<file path="src/rtl/regfile_pkg.sv">
// Shared register file constants and the write-request record used by the
// writeback arbitration logic.
package regfile_pkg;

  localparam int REG_ADDR_W = 5;
  localparam int REG_DATA_W = 32;
  localparam int NUM_REGS   = 32;
  localparam int ZERO_REG   = 0;

  typedef struct packed {
    logic [REG_ADDR_W-1:0] addr;
    logic [REG_DATA_W-1:0] data;
  } wr_req_t;

endpackage

</file>
<file path="src/rtl/regfile_write_arbiter_rr_arbiter.sv">
// Round-robin arbiter: one-hot grant to the first requester at or after the
// rotating pointer; the pointer advances past each winner.
module rr_arbiter #(
  parameter int N = 2
) (
  input  logic         clk,
  input  logic         rst,
  input  logic [N-1:0] req,
  input  logic         en,
  output logic [N-1:0] gnt
);

  localparam int PW = (N > 1) ? $clog2(N) : 1;

  logic [PW-1:0] ptr;
  logic [PW-1:0] ptr_next;
  logic [PW-1:0] idx;

  // Scan from the farthest offset down so the nearest valid requester wins.
  always_comb begin
    gnt      = '0;
    ptr_next = ptr;
    idx      = '0;
    if (en && !rst) begin
      for (int k = N - 1; k >= 0; k--) begin
        idx = PW'((int'(ptr) + k) % N);
        if (req[idx]) begin
          gnt      = '0;
          gnt[idx] = 1'b1;
          ptr_next = PW'((int'(ptr) + k + 1) % N);
        end
      end
    end
  end

  always_ff @(posedge clk or posedge rst) begin
    if (rst) begin
      ptr <= '0;
    end else begin
      ptr <= ptr_next;
    end
  end

endmodule

</file>
<file path="src/rtl/regfile_write_arbiter.sv">
// Shares the register file write port among several writeback sources and
// exposes the in-flight write for read bypass.
module regfile_write_arbiter
  import regfile_pkg::*;
#(
  parameter int NUM_REQ = 2,
  parameter int DATA_W  = REG_DATA_W,
  parameter int ADDR_W  = REG_ADDR_W,
  parameter int CNT_W   = 16
) (
  input  logic                      clk,
  input  logic                      rst,
  input  logic [NUM_REQ-1:0]        req_valid,
  output logic [NUM_REQ-1:0]        req_ready,
  input  logic [NUM_REQ*ADDR_W-1:0] req_addr,
  input  logic [NUM_REQ*DATA_W-1:0] req_data,
  input  logic                      hold,
  output logic                      RegWrite,
  output logic [ADDR_W-1:0]         WriteReg,
  output logic [DATA_W-1:0]         WriteData,
  input  logic [ADDR_W-1:0]         rd_addr1,
  input  logic [ADDR_W-1:0]         rd_addr2,
  output logic                      rd_hit1,
  output logic                      rd_hit2,
  output logic [CNT_W-1:0]          drop_cnt
);

  localparam logic [ADDR_W-1:0] ZERO_ADDR = ADDR_W'(ZERO_REG);
  localparam logic [CNT_W-1:0]  CNT_MAX   = {CNT_W{1'b1}};

  logic [NUM_REQ-1:0] gnt;
  logic               fire;
  logic [ADDR_W-1:0]  sel_addr;
  logic [DATA_W-1:0]  sel_data;
  logic               sel_zero;

  rr_arbiter #(.N(NUM_REQ)) u_arb (
    .clk (clk),
    .rst (rst),
    .req (req_valid),
    .en  (!hold),
    .gnt (gnt)
  );

  assign req_ready = gnt;
  assign fire      = |gnt;

  // Grant is one-hot, so OR-ing the masked lanes selects the winner.
  always_comb begin
    sel_addr = '0;
    sel_data = '0;
    for (int i = 0; i < NUM_REQ; i++) begin
      if (gnt[i]) begin
        sel_addr = sel_addr | req_addr[i*ADDR_W +: ADDR_W];
        sel_data = sel_data | req_data[i*DATA_W +: DATA_W];
      end
    end
  end

  assign sel_zero = (sel_addr == ZERO_ADDR);

  always_ff @(posedge clk or posedge rst) begin
    if (rst) begin
      RegWrite  <= 1'b0;
      WriteReg  <= '0;
      WriteData <= '0;
    end else if (fire) begin
      RegWrite  <= !sel_zero;
      WriteReg  <= sel_addr;
      WriteData <= sel_data;
    end else begin
      RegWrite  <= 1'b0;
    end
  end

  // Writes to the hardwired zero register complete but are counted as dropped.
  always_ff @(posedge clk or posedge rst) begin
    if (rst) begin
      drop_cnt <= '0;
    end else if (fire && sel_zero && (drop_cnt != CNT_MAX)) begin
      drop_cnt <= drop_cnt + CNT_W'(1);
    end
  end

  assign rd_hit1 = RegWrite && (WriteReg == rd_addr1) && (rd_addr1 != ZERO_ADDR);
  assign rd_hit2 = RegWrite && (WriteReg == rd_addr2) && (rd_addr2 != ZERO_ADDR);

endmodule
</file>
<file path="config.mk">
export PLATFORM = asap7
export DESIGN_NAME = regfile_write_arbiter
export DESIGN_NICKNAME = d
export VERILOG_FILES = /design/src/rtl/regfile_pkg.sv /design/src/rtl/regfile_write_arbiter_rr_arbiter.sv /design/src/rtl/regfile_write_arbiter.sv
export SDC_FILE = /design/constraint.sdc
export NUM_CORES = 1
export LEC_CHECK = 0
export BUFFER_PORTS_ARGS = -buffer_cell BUFx3_ASAP7_75t_R
export CAP_MARGIN = 20
export CORE_MARGIN = 1
export CORE_UTILIZATION = 45
export CORNER = BC
export DETAILED_ROUTE_END_ITERATION = 8
export PLACE_DENSITY = 0.76
export SETUP_SLACK_MARGIN = 50.0
export SLEW_MARGIN = 30
export SYNTH_ARGS = -nofsm -noshare
export SYNTH_HDL_FRONTEND = slang
export SYNTH_SLANG_ARGS = --single-unit
</file>
<file path="constraint.sdc">
# times in ps, capacitances in fF
create_clock -name clk -period 538 [get_ports clk]
set_input_delay 53.8 -clock clk [delete_from_list [all_inputs] [get_ports clk]]
set_output_delay 53.8 -clock clk [all_outputs]
set_load 5 [all_outputs]
</file>
==> flow_summary.json, run 1 <==
{
  "outcome": "completed",
  "setup_slack_ps": 251,
  "crit_chain": "NAND2x1 > AND3x1 > BUFx3",
  "register_area_um2": 20.8,
  "required_ps": 484,
  "ant_nets": 0,
  "endpoint_kind": "primary output",
  "final_core_util_pct": 64.7,
  "synth.top_cell.area_share_pct": 49.3,
  "cpMaxStageDelayCell": "AND3x1",
  "synth_cell_types": 27,
  "multi_input_area_um2": 17.4,
  "crit_family": "simple AND/OR/NAND/NOR gates",
  "rsz0062_at_grt": "false",
  "synthMostInstantiatedCell": "INVx1",
  "hold_buffers": 0,
  "cts_buffer_depth": 2,
  "yosysTopAreaCell": "DFFASRHQNx1",
  "synth-compound-area-share_pct": 24.1,
  "path_class": "register to primary output",
  "clk_latency_ps": 44,
  "cts.reportedPaths.clkPinSlew_ps": 35,
  "hpwl_um": 775,
  "synth_area_um2": 42.3,
  "cts_setup_buffers": 0,
  "p_leak_nw": 28.4,
  "gp_congestion": 0.547,
  "overflow": 0,
  "worstMarginPinSlew_ps": 161,
  "synthTopCellsByArea": "DFFASRHQNx1 (49%), AO221x1 (11%), OA21x2 (8.2%), INVx1 (6.1%), XNOR2x2 (5.7%)",
  "yosys-top-cells-count": "INVx1 (59), DFFASRHQNx1 (55), OA21x2 (34)",
  "die_y_um": 11.7,
  "synthAdderAreaFrac_pct": 0,
  "synthXorXnorAreaFrac_pct": 7.76,
  "routed_wl_um": 972,
  "antenna_cells": 0,
  "clock_sinks": 55,
  "post-route-drc-count": 0,
  "synth_comb_area_leader": "compound AO/OA/AOI/OAI gates",
  "synthCells": 273,
  "cts-resized-gates": 0,
  "grt_max_degree": 56,
  "die_area_um2": 137,
  "slew_violations": 0,
  "syn2layout_area_growth_pct": 39.8,
  "pin_count": 147,
  "place_ws_ps": 274,
  "crit_arrival_ps": 233,
  "cts_buffers": 5,
  "grt_pass1_vias": 3387,
  "slowest_delay_ps": 79,
  "firstDrtPassIters": 4,
  "ys_seq_area_share_pct": 49.3,
  "ys_seq_elements": 55,
  "port_buffers": 146,
  "ys_async_sr_fraction_pct": 100,
  "grt_first_pass_wirelength_um": 1560,
  "cts_max_level": 2,
  "yosysWarnings": 1,
  "cts_tree": "built",
  "cap_violations": 0,
  "yosys.area_share.simple_pct": 9.31,
  "drive_gt1_share_pct": 46.2,
  "drtIter0Drc": 159,
  "ir_worst_vdd_uv": 3330,
  "critPathLaunchType": "register",
  "vias": 3424,
  "path_max_fanout": 38,
  "vias_per_cell": 6.40,
  "cts_root_buf": "BUFx2",
  "fin_crit_sh_pct": 53.4,
  "finClkSkew_ps": 5.29,
  "die_w_um": 11.7,
  "rows": 35,
  "tns_ps": 0,
  "powerDensity_nw_per_um2": 7960,
  "grt_usage_pct": 8.72,
  "hold_class": "input port to register",
  "critPathBufInv": 1,
  "timing.slew.headroom_pct": 49.6,
  "core_um2": 91.3,
  "synthFlopType": "DFFASRHQNx1",
  "wire_per_inst_um": 1.82,
  "fin_crit_ps": 287,
  "fillers": 502,
  "setup_viol": 0,
  "nets": 553,
  "syn_avg_cell_area_um2": 0.155,
  "finalHoldViolCount": 0,
  "timing.fmax_mhz": 3480,
  "initial_core_util_pct": 46.3
}
==> stage by stage <==
step	cell area (um^2)	hold WS (ps)	cells	power (W)
after detailed placement	58.2	46.1	527	0.000387
final	59.1	23.7	535	0.000470
after global placement	58.2	43.8	527	0.000385
after CTS	59.1	21.8	535	0.000473
after global routing	59.1	20.0	535	0.000486
after floorplan	44.6	41.7	327	0.000315
==> flip-flops by register name, summed over array words and instances, names as in the netlist <==
signal	flops
WriteReg	5
drop_cnt	16
WriteData	32
RegWrite	1
u_arb.ptr	1
==> report_power, final <==
part | switching [W] | internal (W) | total [W]
Combinational | 0.000103 | 0.0000988 | 0.000201
Sequential | 0.0000187 | 0.000162 | 0.000180
Clock | 0.0000486 | 0.0000400 | 0.0000886
==> layer usage <==
metal	global-route usage, %	routed length [um]	vias to the layer above
M1	-	-	1278
M2	17.9	311	1766
M3	16.5	441	301
M4	5.35	146	79
M5	3.56	73	0
M6	0	0	0
M7	0	0	-
==> final timing paths <==
path                              start           end  slack [ps]  cells after the start
max in group asynchronous           rst   drop_cnt[4]         459                      3
hold / removal              req_addr[3]   WriteReg[3]          24                      2
hold reg to reg            drop_cnt[11]  drop_cnt[11]          45                      1
min in group asynchronous           rst   WriteReg[1]          39                      3
setup / recovery              u_arb.ptr  req_ready[1]         251                      3
setup reg to reg              u_arb.ptr   drop_cnt[3]         298                      4
==> cell usage in the layout, fill, tap and decap left out <==
cell / instances
AO221x1: 32
OA211x2: 1
AO211x2: 1
AO21x1: 4
OAI21x1: 2
AND3x1: 3
INVx1: 59
NOR2x2: 1
OR5x1: 7
NAND2x1: 3
AO222x2: 5
AND2x2: 1
BUFx2: 5
TIEHIx1: 55
AND4x1: 2
AOI22x1: 1
OR3x1: 10
OR4x1: 9
AOI21x1: 1
INVx5: 1
BUFx3: 147
DFFASRHQNx1: 55
OR3x2: 1
XNOR2x2: 15
NOR2x1: 2
BUFx12: 2
OA21x2: 34
OR2x2: 1
XNOR2x1: 5
==> worst register-to-register path, stage by stage, from the launching register on <==
cell         delay [ps]
DFFASRHQNx1          56
OA211x2              62
AO211x2              60
OR5x1                28
XNOR2x2              21
==> logic make-up after synthesis <==
family          after synthesis
compound gates               81
buf+inv                      76
flops                        55
simple gates                 40
xor+xnor                     20
other cells                   1
==> final cells by class <==
| cell class | instances | share of cell area, % |
|---|---|---|
| Tie cell | 55 | 4.07 |
| Clock inverter | 1 | 0.173 |
| Inverter | 59 | 4.37 |
| Tap cell | 70 | 3.45 |
| Clock buffer | 7 | 1.41 |
| Timing Repair Buffer | 147 | 21.8 |
| Sequential cell | 55 | 35.3 |
| Multi-Input combinational cell | 141 | 29.5 |
(Power assumes the default switching activity.)
==> run 2: changes to the inputs <==
==> constraint.sdc (replaced) <==
# times in ps, capacitances in fF
create_clock -name clk -period 288 [get_ports clk]
set_input_delay 28.8 -clock clk [delete_from_list [all_inputs] [get_ports clk]]
set_output_delay 28.8 -clock clk [all_outputs]
set_load 5 [all_outputs]
==> flow_summary.json, run 2 (synthesis gave the netlist of run 1 again) <==
{
  "fin_crit_sh_pct": 80.4,
  "timing.fmax_mhz": 4320,
  "endpoint_kind": "register",
  "firstDrtPassIters": 2,
  "cts.reportedPaths.clkPinSlew_ps": 34,
  "grt_max_degree": 56,
  "drive_gt1_share_pct": 47.9,
  "gp_congestion": 0.555,
  "final_cell_mix": "BUFx3 (150), INVx1 (59), DFFASRHQNx1 (55), TIEHIx1 (55), OA21x2 (34)",
  "ant_nets": 0,
  "critPathLaunchType": "register",
  "clk_latency_ps": 42,
  "ir_worst_vdd_uv": 5900,
  "cpMaxStageDelayCell": "DFFASRHQNx1",
  "cts_buffers": 5,
  "finClkSkew_ps": 3.86,
  "outcome": "completed",
  "rsz0062_at_grt": "false",
  "crit_chain": "OR5x1 > OR3x2 > NOR2x1 > OR5x1 > XNOR2x2",
  "reg2reg_to": "drop_cnt[3]",
  "path_max_fanout": 11,
  "slowest_delay_ps": 63,
  "grt_pass1_vias": 3351,
  "syn2layout_area_growth_pct": 41.7,
  "grt_busiest_layer": "M2",
  "cp-startpoint": "drop_cnt[0]",
  "clock_sinks": 55,
  "path_common_cell": "OR5x1",
  "die_w_um": 11.7,
  "cts_setup_buffers": 0,
  "power_w": 0.000859,
  "cts_tree": "built",
  "hpwl_um": 751,
  "antenna_cells": 0,
  "routed_wl_um": 954,
  "pin_count": 147,
  "die_y_um": 11.7,
  "port_buffers": 146,
  "die_area_um2": 137,
  "finalHoldViolCount": 0,
  "fillers": 486,
  "gr-usage-m4_pct": 4.85,
  "fin_crit_ps": 232,
  "drtIter0Drc": 89,
  "r2r_start": "drop_cnt[0]",
  "worstMarginPinSlew_ps": 125,
  "cts_max_level": 2,
  "reg_top3": "WriteData (32), drop_cnt (16), WriteReg (5)",
  "core_um2": 91.3,
  "reg2reg_setup_slack_ps": 56,
  "powerDensity_nw_per_um2": 14300,
  "vias_per_cell": 6.30,
  "min_to": "WriteData[9]",
  "hold_class": "input port to register",
  "largest_register_ffs": 32,
  "final_common_cell": "BUFx3",
  "tns_ps": 0,
  "post-route-drc-count": 0,
  "slew_violations": 0,
  "p_leak_nw": 29.0,
  "wire_per_inst_um": 1.74,
  "grt_usage_pct": 8.59,
  "grt_first_pass_wirelength_um": 1530,
  "cts_root_buf": "BUFx2",
  "grt_use_m2_pct": 17.8,
  "cap_violations": 0,
  "worstHoldPathCells": 3,
  "worst-r2r-cell-count": 5,
  "path_class": "register to register",
  "regMostFlops": "WriteData",
  "use_m3_pct": 15.3,
  "nets": 566,
  "rows": 35,
  "setup_viol": 0,
  "vias": 3454,
  "min_from": "req_data[9]",
  "required_ps": 321,
  "cts_buffer_depth": 2,
  "crit_arrival_ps": 264,
  "overflow": 0,
  "timing.slew.headroom_pct": 60.9,
  "initial_core_util_pct": 46.3
}
run 2: cell types whose count changed in the layout (fill, tap and decap cells not counted), sizes merged:
| cell | delta |
|---|---|
| BUF | +14 |
| INV | -1 |
run 2: final cells by class:
type                            count  area (um^2)  share of cell area [%]
Timing Repair Buffer              160         13.9                    23.1
Tie cell                           55         2.41                    4.02
Inverter                           59         2.58                    4.31
Clock buffer                        8        0.744                    1.24
Tap cell                           70         2.04                    3.41
Sequential cell                    55         20.8                    34.8
Multi-Input combinational cell    141         17.4                    29.1
run 2: worst max-delay path by stage:
stage,endpoint,slack (ps),cells after the start
after global placement,drop_cnt[3],64,5
after detailed placement,drop_cnt[3],62,5
after CTS,rd_hit1,59,5
after global routing,drop_cnt[3],51,5
after floorplan,drop_cnt[3],78,6
final,drop_cnt[3],56,5
run 2: routing by layer:
metal	routed length [um]	vias to the layer above	part of all wire, %
M7	0	-	0
M6	0	2	0
M5	96	2	10
M4	129	87	14
M3	412	255	43
M2	316	1802	33
M1	-	1306	-
run 2: per-stage QoR:
step                instances  util (%)  instance area (um^2)  hold slack [ps]  worst slack, ps
floorplan                 327         -                  44.6             35.3             78.3
global placement          530      64.0                  58.4             44.6             64.4
detailed placement        530      64.0                  58.4             44.7             61.9
CTS                       546      65.4                  59.8            0.403             58.6
global route              548      65.6                  59.9             4.46             50.6
finish                    548      65.6                  59.9             7.47             56.5
run 2: critical path, delay by kind of cell (launching register included):
kind / cells / cell delay (ps)
xor+xnor: 1 / 21
simple gates: 4 / 136
flops: 1 / 63
run 2: report_power, final:
group	internal, W	switching [W]
logic	0.000189	0.000193
registers	0.000302	0.0000342
clock network	0.0000562	0.0000846
total	0.000547	0.000312
run 2: repair_timing:
item                                   CTS  global route
setup endpoints to repair                1             0
gates resized for setup                  1             0
endpoints found under the hold margin    5             2
hold buffers                             8             2
==> run 3: changes to the inputs <==
--- a/config.mk
+++ b/config.mk
@@ -5,13 +5,14 @@
 export SDC_FILE = /design/constraint.sdc
 export NUM_CORES = 1
 export LEC_CHECK = 0
+export ABC_AREA = 1
 export BUFFER_PORTS_ARGS = -buffer_cell BUFx3_ASAP7_75t_R
 export CAP_MARGIN = 20
 export CORE_MARGIN = 1
 export CORE_UTILIZATION = 45
 export CORNER = BC
 export DETAILED_ROUTE_END_ITERATION = 8
-export PLACE_DENSITY = 0.76
+export PLACE_DENSITY = 0.77
 export SETUP_SLACK_MARGIN = 50.0
 export SLEW_MARGIN = 30
 export SYNTH_ARGS = -nofsm -noshare
==> constraint.sdc (replaced) <==
# times in ps, capacitances in fF
create_clock -name clk -period 190 [get_ports clk]
set_input_delay 19 -clock clk [delete_from_list [all_inputs] [get_ports clk]]
set_output_delay 19 -clock clk [all_outputs]
set_load 5 [all_outputs]
==> flow_summary.json, run 3 <==
{
  "path_max_fanout": 6,
  "cts_buffer_depth": 2,
  "crit_family": "simple AND/OR/NAND/NOR gates",
  "ir_worst_vdd_uv": 12600,
  "initial_core_util_pct": 45.7,
  "reg2reg_to": "drop_cnt[2]",
  "gp_congestion": 0.550,
  "required_ps": 221,
  "timing.slew.headroom_pct": 49.0,
  "synthMostInstantiatedCell": "INVx1",
  "powerDensity_nw_per_um2": 19400,
  "cts_max_level": 2,
  "worstMarginPinSlew_ps": 163,
  "timing.fmax_mhz": 4470,
  "vias_per_cell": 6.13,
  "antenna_cells": 0,
  "setup_slack_ps": -33.8,
  "synth.top_cell.area_share_pct": 40.7,
  "final_common_cell": "BUFx3",
  "ant_nets": 0,
  "cts_buffers": 5,
  "grt_max_degree": 56,
  "synthCells": 354,
  "violations": "negative hold slack, negative setup slack",
  "finalHoldViolCount": 3,
  "syn_avg_cell_area_um2": 0.145,
  "setup_viol": 53,
  "vias": 4730,
  "die_y_um": 12.7,
  "hold_ws_ps": -3.74,
  "rows": 39,
  "port_buffers": 146,
  "reg2reg_setup_slack_ps": -34,
  "nets": 781,
  "outcome": "complete, but fails checks",
  "largest_register_ffs": 32,
  "synthXorXnorAreaFrac_pct": 2.51,
  "cts_root_buf": "BUFx4",
  "drtIter0Drc": 137,
  "grt_pass1_vias": 4740,
  "cts.reportedPaths.clkPinSlew_ps": 23,
  "die_w_um": 12.7,
  "fin_crit_ps": 224,
  "endpoint_kind": "register",
  "path_class": "register to register",
  "synthAdderAreaFrac_pct": 0,
  "core_um2": 112,
  "cap_violations": 0,
  "ys_seq_area_share_pct": 40.7,
  "yosysWarnings": 1,
  "rsz0062_at_grt": "true",
  "routed_wl_um": 1380,
  "hpwl_um": 925,
  "synth_comb_area_leader": "compound AO/OA/AOI/OAI gates",
  "register_area_um2": 20.8,
  "post-route-drc-count": 0,
  "slowest_delay_ps": 52,
  "dpl-instance-area_um2": 71.9,
  "clk_latency_ps": 44,
  "fillers": 521,
  "yosys-top-cells-count": "INVx1 (69), DFFASRHQNx1 (55), OA21x2 (33)",
  "synth_area_um2": 51.2,
  "slew_violations": 0,
  "cpMaxStageDelayCell": "DFFASRHQNx1",
  "ys_seq_elements": 55,
  "p_leak_nw": 49.3,
  "cts_tree": "built",
  "critPathBufInv": 3,
  "synthFlopType": "DFFASRHQNx1",
  "drive_gt1_share_pct": 58.7,
  "finClkSkew_ps": 3.64,
  "tns_ps": -778,
  "final_cell_mix": "BUFx3 (188), BUFx2 (62), DFFASRHQNx1 (55), TIEHIx1 (55), INVx1 (54)",
  "synth_cell_types": 37,
  "clock_sinks": 55,
  "design_area_um2": 83.6,
  "grt_usage_pct": 10.4,
  "wire_per_inst_um": 1.79,
  "synth-compound-area-share_pct": 23.5,
  "pin_count": 147,
  "overflow": 0,
  "multi_input_area_um2": 25.9,
  "yosys.area_share.simple_pct": 23.0,
  "reg_top3": "WriteData (32), drop_cnt (16), WriteReg (5)",
  "hold_class": "input port to asynchronous set/reset pin",
  "crit_chain": "BUFx3 > NAND2x2 > AND4x2 > NOR2x1 > INVx1 > NOR2x1 > NAND3x1 > BUFx6f > OAI21x1 > NAND2x2",
  "r2r_start": "u_arb.ptr",
  "grt_first_pass_wirelength_um": 2220,
  "syn2layout_area_growth_pct": 63.3,
  "fin_crit_sh_pct": 118,
  "ys_async_sr_fraction_pct": 100,
  "worst-r2r-cell-count": 10,
  "firstDrtPassIters": 6,
  "crit_arrival_ps": 255,
  "synthTopCellsByArea": "DFFASRHQNx1 (41%), AO221x1 (9.1%), OA21x2 (6.6%), INVx1 (5.9%), NOR2x1 (4.8%)",
  "critPathLaunchType": "register",
  "regMostFlops": "WriteData",
  "die_area_um2": 160,
  "yosysTopAreaCell": "DFFASRHQNx1"
}
-- run 3: cell types whose count changed after synthesis, sizes merged, moves of 11 or more --
cell / previous run / this run
OR3: 11 / 0
NAND2: 3 / 26
NAND3: 0 / 12
INV: 59 / 79
NOR2: 3 / 34
XNOR2: 20 / 1
-- run 3: worst register-to-register path: stages, from the launching register on --
cell and delay (ps):
DFFASRHQNx1 52, BUFx3 21, NAND2x2 10, AND4x2 27
NOR2x1 11, INVx1 12, NOR2x1 15, NAND3x1 19
BUFx6f 19, OAI21x1 13, NAND2x2 10
-- run 3: worst max-delay path by stage --
stage                    from          end  slack [ps]  depth (start not counted)
global placement    u_arb.ptr  drop_cnt[9]         -17                          9
global route        u_arb.ptr  drop_cnt[2]         -39                         10
finish              u_arb.ptr  drop_cnt[2]         -34                         10
floorplan           u_arb.ptr  drop_cnt[0]         -28                         10
detailed placement  u_arb.ptr  drop_cnt[0]         -21                          9
CTS                 u_arb.ptr  drop_cnt[0]         -30                         10
-- run 3: final cells by class --
cell class	count	share of cell area [%]
tie cells	55	2.88
clock inverters	1	0.122
well taps	78	2.72
clock buffers	7	0.907
flip-flops and latches	55	25.0
multi-input cells	205	31.0
inverters	79	4.82
repair buffers	291	32.6
-- run 3: power by group --
group	internal [W]	switching (W)	leakage, nW
clock network	0.0000986	0.000138	0.658
logic	0.000452	0.000438	42.4
registers	0.000451	0.0000425	6.30
total	0.00100	0.000619	49.3
-- run 3: cell families after synthesis --
group           Yosys count
compound gates           99
simple gates             97
buf+inv                  94
flops                    55
xor+xnor                  8
other cells               1
-- run 3: routing by layer --
metal	wire length (um)	global-route usage, %	vias up
M3	689	22.0	401
M1	-	-	1795
M4	195	5.23	90
M6	0	0	0
M7	0	0	-
M5	65	2.97	0
M2	428	20.7	2444
-- run 3: through the flow --
step	instances	setup slack, ps	utilization, %	total power [W]
2_1_floorplan	408	-27.7	-	0.000975
4_1_cts	758	-29.6	73.3	0.00159
6_report	771	-33.8	74.6	0.00162
3_3_place_gp	661	-17.1	64.2	0.00122
3_5_place_dp	661	-20.7	64.2	0.00123
5_1_grt	771	-39.5	74.6	0.00167
-- run 3: what timing repair did --
item	CTS	global route
hold buffers	60	1
endpoints found under the hold margin	32	1
setup buffers	26	11
gates resized for setup	80	7
pin swaps	12	10
gates cloned	3	1
setup endpoints to repair	78	80
